--- src/rtl/sound_isa_dma_ctrl.sv ---
// ISA DMA handshake controller: arbitrates the DSP 8/16-bit requests onto DRQ1/DRQ5 and runs
// single-cycle ISA DMA transfers, acking playback/record words back to the DSP.
module sound_isa_dma_ctrl #(
    parameter int TIMEOUT_US = 1000
) (
    input  logic        clk,
    input  logic        rst,
    input  logic        ce_1us,
    input  logic        dsp_req8,
    input  logic        dsp_req16,
    output logic        dsp_ack,
    output logic [15:0] dsp_readdata,
    input  logic [15:0] dsp_writedata,
    output logic        isa_drq1,
    output logic        isa_drq5,
    input  logic        isa_dack1_n,
    input  logic        isa_dack5_n,
    input  logic        isa_iow_n,
    input  logic        isa_ior_n,
    input  logic        isa_tc,
    input  logic [15:0] isa_d_in,
    output logic [15:0] isa_d_out,
    output logic        isa_d_oe,
    output logic        tc8,
    output logic        tc16,
    output logic        timeout
);

    localparam int CNT_W = $clog2(TIMEOUT_US + 1);

    typedef enum logic [2:0] {IDLE, REQ, WAIT_STB, XFER, DONE} state_t;

    // 8-bit transfers only carry the low byte; the high byte reads as zero.
    function automatic logic [15:0] lane_sel(input logic wide, input logic [15:0] w);
        return wide ? w : {8'h00, w[7:0]};
    endfunction

    // Async bundle order: {tc, ior_n, iow_n, dack5_n, dack1_n}; idle values are tc=0, strobes high.
    localparam logic [4:0] SYNC_IDLE = 5'b01111;

    logic [4:0]       sync_p0, sync_p1, sync_p2;
    logic [15:0]      d_in_p0;
    logic [15:0]      hold_q;
    state_t           state;
    logic             ch16, last_ch16, rec_q, tc_flag, done_dly;
    logic [CNT_W-1:0] to_cnt;

    logic dack1_s, dack5_s, iow_s, ior_s, tc_s;
    logic dack_s, stb_s, stb_rise, grant16;

    assign dack1_s  = sync_p1[0];
    assign dack5_s  = sync_p1[1];
    assign iow_s    = sync_p1[2];
    assign ior_s    = sync_p1[3];
    assign tc_s     = sync_p1[4];
    assign dack_s   = ch16 ? dack5_s : dack1_s;
    assign stb_s    = rec_q ? ior_s : iow_s;
    assign stb_rise = rec_q ? (ior_s & ~sync_p2[3]) : (iow_s & ~sync_p2[2]);
    // Round-robin: with both requesting, grant the channel that was not served last.
    assign grant16  = dsp_req16 & (~dsp_req8 | ~last_ch16);

    // Stage p0/p1: two-flop synchronisers; p2 keeps the previous synced value for edge detection
    always_ff @(posedge clk) begin
        if (rst) begin
            sync_p0 <= SYNC_IDLE;
            sync_p1 <= SYNC_IDLE;
            sync_p2 <= SYNC_IDLE;
        end else begin
            sync_p0 <= {isa_tc, isa_ior_n, isa_iow_n, isa_dack5_n, isa_dack1_n};
            sync_p1 <= sync_p0;
            sync_p2 <= sync_p1;
        end
    end

    // Data capture: bus input registered each clock, playback word held while IOW is low
    always_ff @(posedge clk) begin
        d_in_p0 <= isa_d_in;
        if (state == XFER && !rec_q && !iow_s)
            hold_q <= d_in_p0;
    end

    always_ff @(posedge clk) begin
        if (rst) begin
            state        <= IDLE;
            ch16         <= 1'b0;
            last_ch16    <= 1'b1;
            rec_q        <= 1'b0;
            tc_flag      <= 1'b0;
            done_dly     <= 1'b0;
            to_cnt       <= '0;
            isa_drq1     <= 1'b0;
            isa_drq5     <= 1'b0;
            dsp_ack      <= 1'b0;
            dsp_readdata <= 16'h0000;
            isa_d_out    <= 16'h0000;
            isa_d_oe     <= 1'b0;
            tc8          <= 1'b0;
            tc16         <= 1'b0;
            timeout      <= 1'b0;
        end else begin
            dsp_ack <= 1'b0;
            tc8     <= 1'b0;
            tc16    <= 1'b0;
            timeout <= 1'b0;
            case (state)
                IDLE: begin
                    if (dsp_req8 || dsp_req16) begin
                        ch16      <= grant16;
                        last_ch16 <= grant16;
                        isa_drq1  <= ~grant16;
                        isa_drq5  <= grant16;
                        to_cnt    <= '0;
                        tc_flag   <= 1'b0;
                        done_dly  <= 1'b0;
                        state     <= REQ;
                    end
                end
                REQ: begin
                    if (!dack_s) begin
                        isa_drq1 <= 1'b0;
                        isa_drq5 <= 1'b0;
                        state    <= WAIT_STB;
                    end else if (ce_1us) begin
                        if (to_cnt == CNT_W'(TIMEOUT_US - 1)) begin
                            isa_drq1 <= 1'b0;
                            isa_drq5 <= 1'b0;
                            timeout  <= 1'b1;
                            state    <= IDLE;
                        end else begin
                            to_cnt <= to_cnt + 1'b1;
                        end
                    end
                end
                WAIT_STB: begin
                    // IOR takes priority when both strobes are seen low together.
                    if (!ior_s) begin
                        rec_q     <= 1'b1;
                        isa_d_oe  <= 1'b1;
                        isa_d_out <= lane_sel(ch16, dsp_writedata);
                        state     <= XFER;
                    end else if (!iow_s) begin
                        rec_q <= 1'b0;
                        state <= XFER;
                    end else if (dack_s) begin
                        state <= IDLE;
                    end
                end
                XFER: begin
                    if (!stb_s && tc_s)
                        tc_flag <= 1'b1;
                    if (stb_rise) begin
                        dsp_ack      <= 1'b1;
                        dsp_readdata <= rec_q ? 16'h0000 : lane_sel(ch16, hold_q);
                        tc8          <= tc_flag & ~ch16;
                        tc16         <= tc_flag & ch16;
                        isa_d_oe     <= 1'b0;
                        state        <= DONE;
                    end
                end
                DONE: begin
                    // Extra clock after DACK release gives the DSP time to drop its request.
                    if (done_dly)
                        state <= IDLE;
                    else if (dack_s)
                        done_dly <= 1'b1;
                end
                default: state <= IDLE;
            endcase
        end
    end

endmodule

--- config.mk ---
export PLATFORM = asap7
export DESIGN_NAME = sound_isa_dma_ctrl
export DESIGN_NICKNAME = d
export VERILOG_FILES = /design/src/rtl/sound_isa_dma_ctrl.sv
export SDC_FILE = /design/constraint.sdc
export NUM_CORES = 1
export LEC_CHECK = 0
export BUFFER_PORTS_ARGS = -buffer_cell BUFx2_ASAP7_75t_R
export CORE_MARGIN = 1
export CORE_UTILIZATION = 50
export CORNER = BC
export CTS_CLUSTER_SIZE = 8
export DETAILED_ROUTE_END_ITERATION = 16
export PLACE_DENSITY = 0.77
export SLEW_MARGIN = 20
export SYNTH_ARGS = -nofsm -noshare
export SYNTH_HDL_FRONTEND = slang
export SYNTH_SLANG_ARGS = --single-unit
--- constraint.sdc ---
# times in ps, capacitances in fF
create_clock -name clk -period 175 [get_ports clk]
set_input_delay 17.5 -clock clk [delete_from_list [all_inputs] [get_ports clk]]
set_output_delay 17.5 -clock clk [all_outputs]
set_load 3 [all_outputs]
### Word-level counts from Yosys, hierarchy flattened

Cells that the tools add are included.

| storage, ports and cells | value |
|---|---|
| register bits after elaboration | 103 |
| latch bits | 0 |
| RAM bits | 0 |
| ROM bits | 0 |
| logic and storage cells | 123 |
| memories kept | 0 |

| operators by class | value |
|---|---|
| add/subtract/negate cells | 1 |
| $mul | 0 |
| div/mod/pow operators | 0 |
| order comparisons | 0 |
| eq/ne operators | 17 |
| shift-type cells | 0 |
| mux-type cells | 41 |
| bitwise gates (word level) | 18 |
| reductions and logical operators | 25 |

Operators by type and width:

| kind | count |
|---|---|
| 2-to-1 mux 16 bit | 3 |
| 2-to-1 mux 10 bit | 4 |
| 2-to-1 mux 3 bit | 9 |
| case mux 10 bit (2 select lines) | 1 |
| 2-to-1 mux 1 bit | 18 |
| != test 2 bit, second input constant | 8 |
| case mux 3 bit (5 select lines) | 1 |
| NOT 1 bit | 12 |
| adder 10 x 1 -> 10 bit, second input constant | 1 |
| == test 10 bit, second input constant | 1 |
| case mux 1 bit (2 select lines) | 5 |
| AND reduction 2 bit | 5 |
| nonzero test 2 bit | 4 |
| == test 3 x 2 -> 1 bit, second input constant | 2 |
| != test 3 bit, second input constant | 2 |
| AND reduction 3 bit | 2 |
| AND reduction 6 bit | 1 |
| AND 1 bit | 5 |
| AND reduction 5 bit | 1 |
| != test 4 bit, second input constant | 1 |
| AND reduction 4 bit | 1 |
| OR reduction 4 bit | 1 |
| == test 3 x 1 -> 1 bit, second input constant | 1 |
| == test 3 bit, second input constant | 1 |
| 8 further kinds | 12 |

### Longest topological paths before layout

Gate-level depths: netlist of the first run.

| depth | value |
|---|---|
| depth after elaboration | 6 |
| mapped depth | 7 |
| mapped depth without buffers | 5 |

### Worst setup path before layout of the first run

OpenSTA, ideal clock, no wires.

| path | value |
|---|---|
| kind | register -> register |
| start point | register to_cnt[0] |
| end point | register to_cnt[1] |
| arrival time | 188.7 ps |
| setup slack | -22.9 ps |
| cell stages (with the launch flop) | 7 |
| path buffers | 1 |
| clock period less this slack | 197.9 ps |
| cell sequence | DFFHQNx1 -> OR3x2 -> OR5x1 -> AOI21x1 -> BUFx6f -> NOR3x2 -> AO32x1 |

| between the ends | value |
|---|---|
| longest elaborated chain between the ends | 5 |
| elaborated cells between the ends (all ways) | 8 |
| those cells by class | add/sub: 1; eq/ne: 2; mux: 4; reduce/logical: 1 |

RTL lines:

| item | line | source |
|---|---|---|
| start: declaration | 46 | `logic [CNT_W-1:0] to_cnt;` |
| start signal: assignment | 130 | `to_cnt <= to_cnt + 1'b1;` |
| adder 10 x 1 -> 10 bit | 130 |  |
| 2-to-1 mux 10 bit | 124 | `if (to_cnt == CNT_W'(TIMEOUT_US - 1)) begin` |
| 2-to-1 mux 10 bit | 123 | `end else if (ce_1us) begin` |
| 2-to-1 mux 10 bit | 119 | `if (!dack_s) begin` |
| case mux 10 bit (2 select lines) | 105 | `case (state)` |

Parallel ways exist; a longest one is shown, timed or not. The select of a mux whose other input is x is not followed.
A chain may end at the register's enable or synchronous reset.

### Final worst setup path of the first run

| path | value |
|---|---|
| start point | register to_cnt[0] |
| end point | register to_cnt[6] |

The elaborated chain is that of the path after synthesis.

==> results of run 1 <==
-- cell usage after synthesis --
cell type  number
OR3x1          19
AOI211x1        4
AND2x2         21
NOR2x1          7
AND4x1          1
AO21x1         23
BUFx3           1
DFFHQNx1      101
OAI22x1        18
NAND2x1        14
NOR3x2          1
OR3x4           2
OA21x2          8
INVx1          73
OR5x1           2
OA211x2        11
OR4x2           5
OR2x4           1
AO211x2         1
BUFx4f          1
AOI21x1        33
AND3x2          1
OA22x2          1
AO221x1         1
AND3x1          9
OR4x1           4
OAI21x1         1
OR2x2           8
BUFx2          18
AND5x1          3
AO32x1          6
BUFx6f          2
NOR3x1          2
OR3x2           4
NAND3x1         1
-- state kept, by name, indices dropped and copies added, names as in the netlist, 2 cells and up --
| name | flops |
|---|---|
| sync_p0 | 5 |
| hold_q | 16 |
| state | 3 |
| sync_p1 | 5 |
| isa_d_out | 16 |
| d_in_p0 | 16 |
| sync_p2 | 2 |
| to_cnt | 10 |
| dsp_readdata | 16 |
-- cell type report --
cell class / count / share of cell area (%)
repair buffers: 238 / 23.5
well taps: 78 / 2.87
clock inverters: 2 / 0.570
clock buffers: 14 / 2.34
inverters: 73 / 4.07
flip-flops and latches: 101 / 37.2
multi-input cells: 213 / 29.4
-- critical path, cell delays in order, from the launching register on --
cell	delay, ps
DFFHQNx2	45
OR3x2	28
OR5x1	35
AOI21x1	14
BUFx6f	18
AOI211x1	14
AOI211x1	15
-- path summary, 6_finish.rpt --
path,start,endpoint,slack [ps]
hold reg to reg,sync_p0[2],sync_p1[2],31
hold / removal,isa_d_in[0],d_in_p0[0],3
setup reg to reg,to_cnt[0],to_cnt[6],-6
setup / recovery,to_cnt[0],to_cnt[6],-6
-- power groups by stage --
| stage | sequential [W] | clock (W) | combinational [W] |
|---|---|---|---|
| 4_1_cts | 0.000920 | 0.000581 | 0.000325 |
| 6_report | 0.000920 | 0.000573 | 0.000349 |
| 5_1_grt | 0.000922 | 0.000602 | 0.000363 |
| 3_3_place_gp | 0.000955 | 0 | 0.000264 |
| 2_1_floorplan | 0.000955 | 0 | 0.000199 |
| 3_5_place_dp | 0.000955 | 0 | 0.000266 |
-- metal layers --
| metal | GRT usage [%] | up-vias |
|---|---|---|
| M7 | 0 | - |
| M6 | 0 | 0 |
| M5 | 2.34 | 0 |
| M4 | 3.74 | 44 |
| M3 | 19.1 | 266 |
| M2 | 18.3 | 2297 |
| M1 | - | 1819 |
-- what timing repair did --
| action | 4_1_cts | 5_1_grt |
|---|---|---|
| setup buffers | 2 | 5 |
| endpoints found under the hold margin | 42 | 8 |
| hold buffers | 101 | 8 |
| gates resized for setup | 2 | 7 |
| pin swaps | 9 | 12 |
| endpoints found under the setup margin | 27 | 36 |
| gates cloned | 1 | 0 |
-- through the flow --
step	area, um^2	util, %	cells	hold WS (ps)
global placement	67.8	60.5	586	19.3
detailed placement	67.8	60.5	586	19.3
floorplan	57.6	-	408	8.30
global route	79.3	70.8	719	0.377
CTS	77.8	69.5	706	0.0409
finish	79.3	70.8	719	2.53
-- cells by family after synthesis --
kind of cell | Yosys count | share of synthesized area (%)
buffers and inverters | 95 | 8.74
and+or+nand+nor | 105 | 17.8
DFF | 101 | 51.5
AOI/OAI and AO/OA | 107 | 22.1
==> impl_metrics.json, run 1 <==
{
  "outcome": "finished, violations left",
  "violations": "setup timing",
  "multi_input_area_um2": 23.3,
  "syn_inst": 408,
  "area_delta_synth_final_pct": 38.5,
  "htree_levels": 3,
  "power_density_mw_per_mm2": 23200,
  "io_buffer_count": 80,
  "setup_ws_ps": -5.93,
  "ctsRootBufferMaster": "BUFx4",
  "clock_skew_ps": 3.19,
  "die_h_um": 12.7,
  "p_sw_w": 0.000473,
  "setup_viol": 13,
  "slew_viol_final": 0,
  "ant_nets": 0,
  "numCtsBuffers": 9,
  "synth_area_um2": 57.2,
  "period_minus_slack_ps": 181,
  "dieArea_um2": 161,
  "cts_tree": "built",
  "max_freq_mhz": 5530,
  "grt_max_degree": 34,
  "final_cell_mix": "BUFx2, DFFHQNx1, INVx1",
  "reg2regPathDepth": 6,
  "vias": 4426,
  "yosys_warnings": 1,
  "ys_ff_latch": 101,
  "clk_path_buf_depth": 2,
  "grt_pass1_wl_um": 1910,
  "drive_above_1_share_pct": 51.2,
  "nets": 678,
  "hold_violations": 0,
  "final_common_cell": "BUFx2",
  "finalCritPeriodShare_pct": 103,
  "drc_errors": 0,
  "dp_hpwl_um": 748,
  "min_delay_path_depth": 4,
  "drt_wl_total_um": 1170,
  "required_ps": 214,
  "crit_path_end_kind": "flip-flop",
  "leakage_nw": 52.0,
  "internal-power_w": 0.00137,
  "p_sw_share_pct": 25.7,
  "regArea_um2": 29.5,
  "cp.arrival_ps": 220,
  "crit_fanout": 8,
  "min_path_type": "input pin to flip-flop",
  "grt_pass1_vias": 4292,
  "synth_top_area_cell": "DFFHQNx1",
  "synth_cell_types": 35,
  "num-fill-cells": 536,
  "drt_iter0_drc": 103,
  "yosys.area.top_type_share_pct": 51.5,
  "worstSkewPairLatency_ps": 49,
  "drt-m2-wl_um": 429,
  "tns_ps": -29.4,
  "cts_sinks": 101,
  "total_power_w": 0.00184,
  "die_w_um": 12.7,
  "std_cell_rows": 39,
  "initial_core_util_pct": 51.1,
  "firstDrtPassIters": 3,
  "path_class": "flip-flop to flip-flop",
  "io_pins": 81,
  "grt.overflow.total": 0,
  "viasPerCell": 6.16,
  "drv_cap": 0,
  "post-place-ws_ps": -10.9,
  "insertedDiodeCount": 0,
  "p_clk_share_pct": 31.1,
  "relSlewSlack_pct": 83.9,
  "worst_pin_slew_ps": 51.7,
  "rsz0062_at_grt": "yes",
  "routed.top_layer": "M5",
  "cp-start-kind": "flip-flop",
  "wl_m3_um": 601,
  "core_area_um2": 112,
  "syn_area_per_cell_um2": 0.140,
  "drt-wirelength-per-cell_um": 1.63,
  "power_frac_seq_pct": 50.0,
  "yosysSeqAreaShare_pct": 51.5,
  "grt.total_usage_pct": 8.96,
  "clk_pin_slew_worst_paths_ps": 21,
  "route.m4.wl_um": 102,
  "combPwrFrac_pct": 18.9,
  "synth.area.top_cells": "DFFHQNx1, AOI21x1, INVx1",
  "syn-num-nets": 450,
  "vdd_drop_max_mv": 13.9,
  "gp_congestion": 0.504
}
No activity file was read; power rests on OpenSTA's default activity.
==> run 2: changes to the inputs <==
REMOVE_ABC_BUFFERS = 1   (was unset)
SKIP_LAST_GASP = 1   (was unset)
==> run 2 against run 1 <==
  * The run still ends with setup timing unresolved
  * Non-clock buffer count is 13 higher
  * Register-to-register slack about the same
  * Core utilization grew 0.94 points
  * Setup slack improved by 1.1 ps
  * Flip-flop and latch count is the same
  * Fmax is 0.62% higher
  * First-iteration DRC count shrank 38%
  * Clock skew up 0.42 ps
  * Sequential power about the same
  * Worst hold slack got worse by 0.98 ps
  * Cell area increased by 1.3%
  * Clock-buffer cell count fell by 3
==> impl_metrics.json, run 2 (synthesis gave the netlist of run 1 again) <==
{
  "io_buffer_count": 80,
  "cp.arrival_ps": 219,
  "vdd_drop_max_mv": 12.8,
  "clk_path_buf_depth": 2,
  "area_delta_synth_final_pct": 40.3,
  "rsz0062_at_grt": "yes",
  "viasPerCell": 6.18,
  "grt_max_degree": 34,
  "grt_pass1_vias": 4508,
  "finalCritPeriodShare_pct": 103,
  "dieArea_um2": 161,
  "reg2regPathDepth": 5,
  "crit_path_end_kind": "flip-flop",
  "io_pins": 81,
  "tns_ps": -35.0,
  "use_m4_pct": 3.30,
  "use_m2_pct": 19.6,
  "setup_viol": 11,
  "nets": 691,
  "multi_input_area_um2": 23.4,
  "path_class": "flip-flop to flip-flop",
  "min_to": "d_in_p0[0]",
  "violations": "setup timing",
  "dp_hpwl_um": 769,
  "ant_nets": 0,
  "die_w_um": 12.7,
  "std_cell_rows": 39,
  "drv_cap": 0,
  "drt-wirelength-per-cell_um": 1.67,
  "drt_iter0_drc": 64,
  "ctsRootBufferMaster": "BUFx4",
  "post-place-ws_ps": -18.6,
  "reg2reg_to": "to_cnt[7]",
  "clk_pin_slew_worst_paths_ps": 22,
  "grt.overflow.total": 0,
  "reg2reg_from": "state[0]",
  "cp-start-kind": "flip-flop",
  "cts_tree": "built",
  "finalNonFillerCells": 732,
  "firstDrtPassIters": 3,
  "hold_violations": 0,
  "num-fill-cells": 528,
  "min_delay_path_depth": 4,
  "clock_skew_ps": 3.61,
  "leakage_nw": 53.2,
  "drc_errors": 0,
  "initial_core_util_pct": 51.1,
  "grt_pass1_wl_um": 2020,
  "crit_fanout": 4,
  "worst_pin_slew_ps": 52.5,
  "r2r_setup_slack_ps": -5,
  "regArea_um2": 29.5,
  "place_inst": 589,
  "busiest_layer": "M3",
  "slew_viol_final": 0,
  "vias": 4527,
  "use_m3_pct": 19.7,
  "grt.total_usage_pct": 9.42,
  "core_area_um2": 112,
  "worstSkewPairLatency_ps": 50,
  "final_cell_mix": "BUFx2, DFFHQNx1, INVx1",
  "hold_start": "isa_d_in[0]",
  "period_minus_slack_ps": 180,
  "max_freq_mhz": 5560,
  "drt_wl_total_um": 1220,
  "cts_sinks": 101,
  "total_power_w": 0.00179,
  "outcome": "finished, violations left",
  "gp_congestion": 0.536,
  "die_h_um": 12.7,
  "relSlewSlack_pct": 83.6,
  "min_path_type": "input pin to flip-flop",
  "setup_ws_ps": -4.81,
  "power_density_mw_per_mm2": 22300,
  "insertedDiodeCount": 0,
  "required_ps": 214,
  "drive_above_1_share_pct": 52.1,
  "htree_levels": 3,
  "numCtsBuffers": 9,
  "final_common_cell": "BUFx2"
}
run 2: cell types whose count changed in the layout (fill, tap and decap cells not counted), moves of 2 or more:
cell    previous run  this run
BUFx3             39        44
BUFx6f            10        14
INVx3              0         2
BUFx2            191       193
run 2: worst max-delay path, cell delays in order (launching register included):
cell and delay, ps:
DFFHQNx2 52, BUFx6f 18, OR3x4 35, BUFx3 18
OR3x4 34, OAI22x1 12
run 2: cell type report:
cell class                      count  share of cell area [%]
Multi-Input combinational cell    213                    29.1
Inverter                           73                    4.01
Clock inverter                      5                   0.890
Clock buffer                       11                    1.58
Tap cell                           78                    2.83
Sequential cell                   101                    36.7
Timing Repair Buffer              251                    24.9
run 2: layer usage:
metal  vias to the layer above  part of all wire, %  routed length, um
M1                        1845                    -                  -
M2                        2362                   34                416
M3                         256                   52                641
M4                          64                  8.5                104
M5                           0                  4.8                 59
M6                           0                    0                  0
M7                           -                    0                  0
run 2: timing repair:
action / CTS / global route
setup buffers: 7 / 5
endpoints found under the hold margin: 44 / 8
hold buffers: 105 / 8
endpoints found under the setup margin: 29 / 39
gates cloned: 2 / 1
resized for setup: 7 / 9
pin swaps: 12 / 19
run 2: worst max path at each step:
stage	start	endpoint	cells after the start
3_3_place_gp	state[0]	to_cnt[4]	6
5_1_grt	to_cnt[2]	to_cnt[9]	6
2_1_floorplan	sync_p1[3]	isa_d_oe	4
6_report	state[0]	to_cnt[7]	5
4_1_cts	to_cnt[2]	to_cnt[1]	6
3_5_place_dp	state[0]	to_cnt[3]	6
run 2: where the power goes:
| group | switching (W) | internal, W | leakage [nW] | total, W |
|---|---|---|---|---|
| Clock | 0.000315 | 0.000200 | 1.39 | 0.000515 |
| Combinational | 0.000158 | 0.000199 | 36.4 | 0.000357 |
| Sequential | 0.0000212 | 0.000900 | 15.5 | 0.000921 |
| Total | 0.000495 | 0.00130 | 53.2 | 0.00179 |
run 2: through the flow:
step,utilization (%),area (um^2),hold WS [ps]
final,71.7,80.3,1.55
after global routing,71.7,80.3,-0.525
after CTS,70.3,78.7,0.00781
after detailed placement,60.8,68.1,19.3
after global placement,60.8,68.1,19.3
after floorplan,-,55.4,8.30
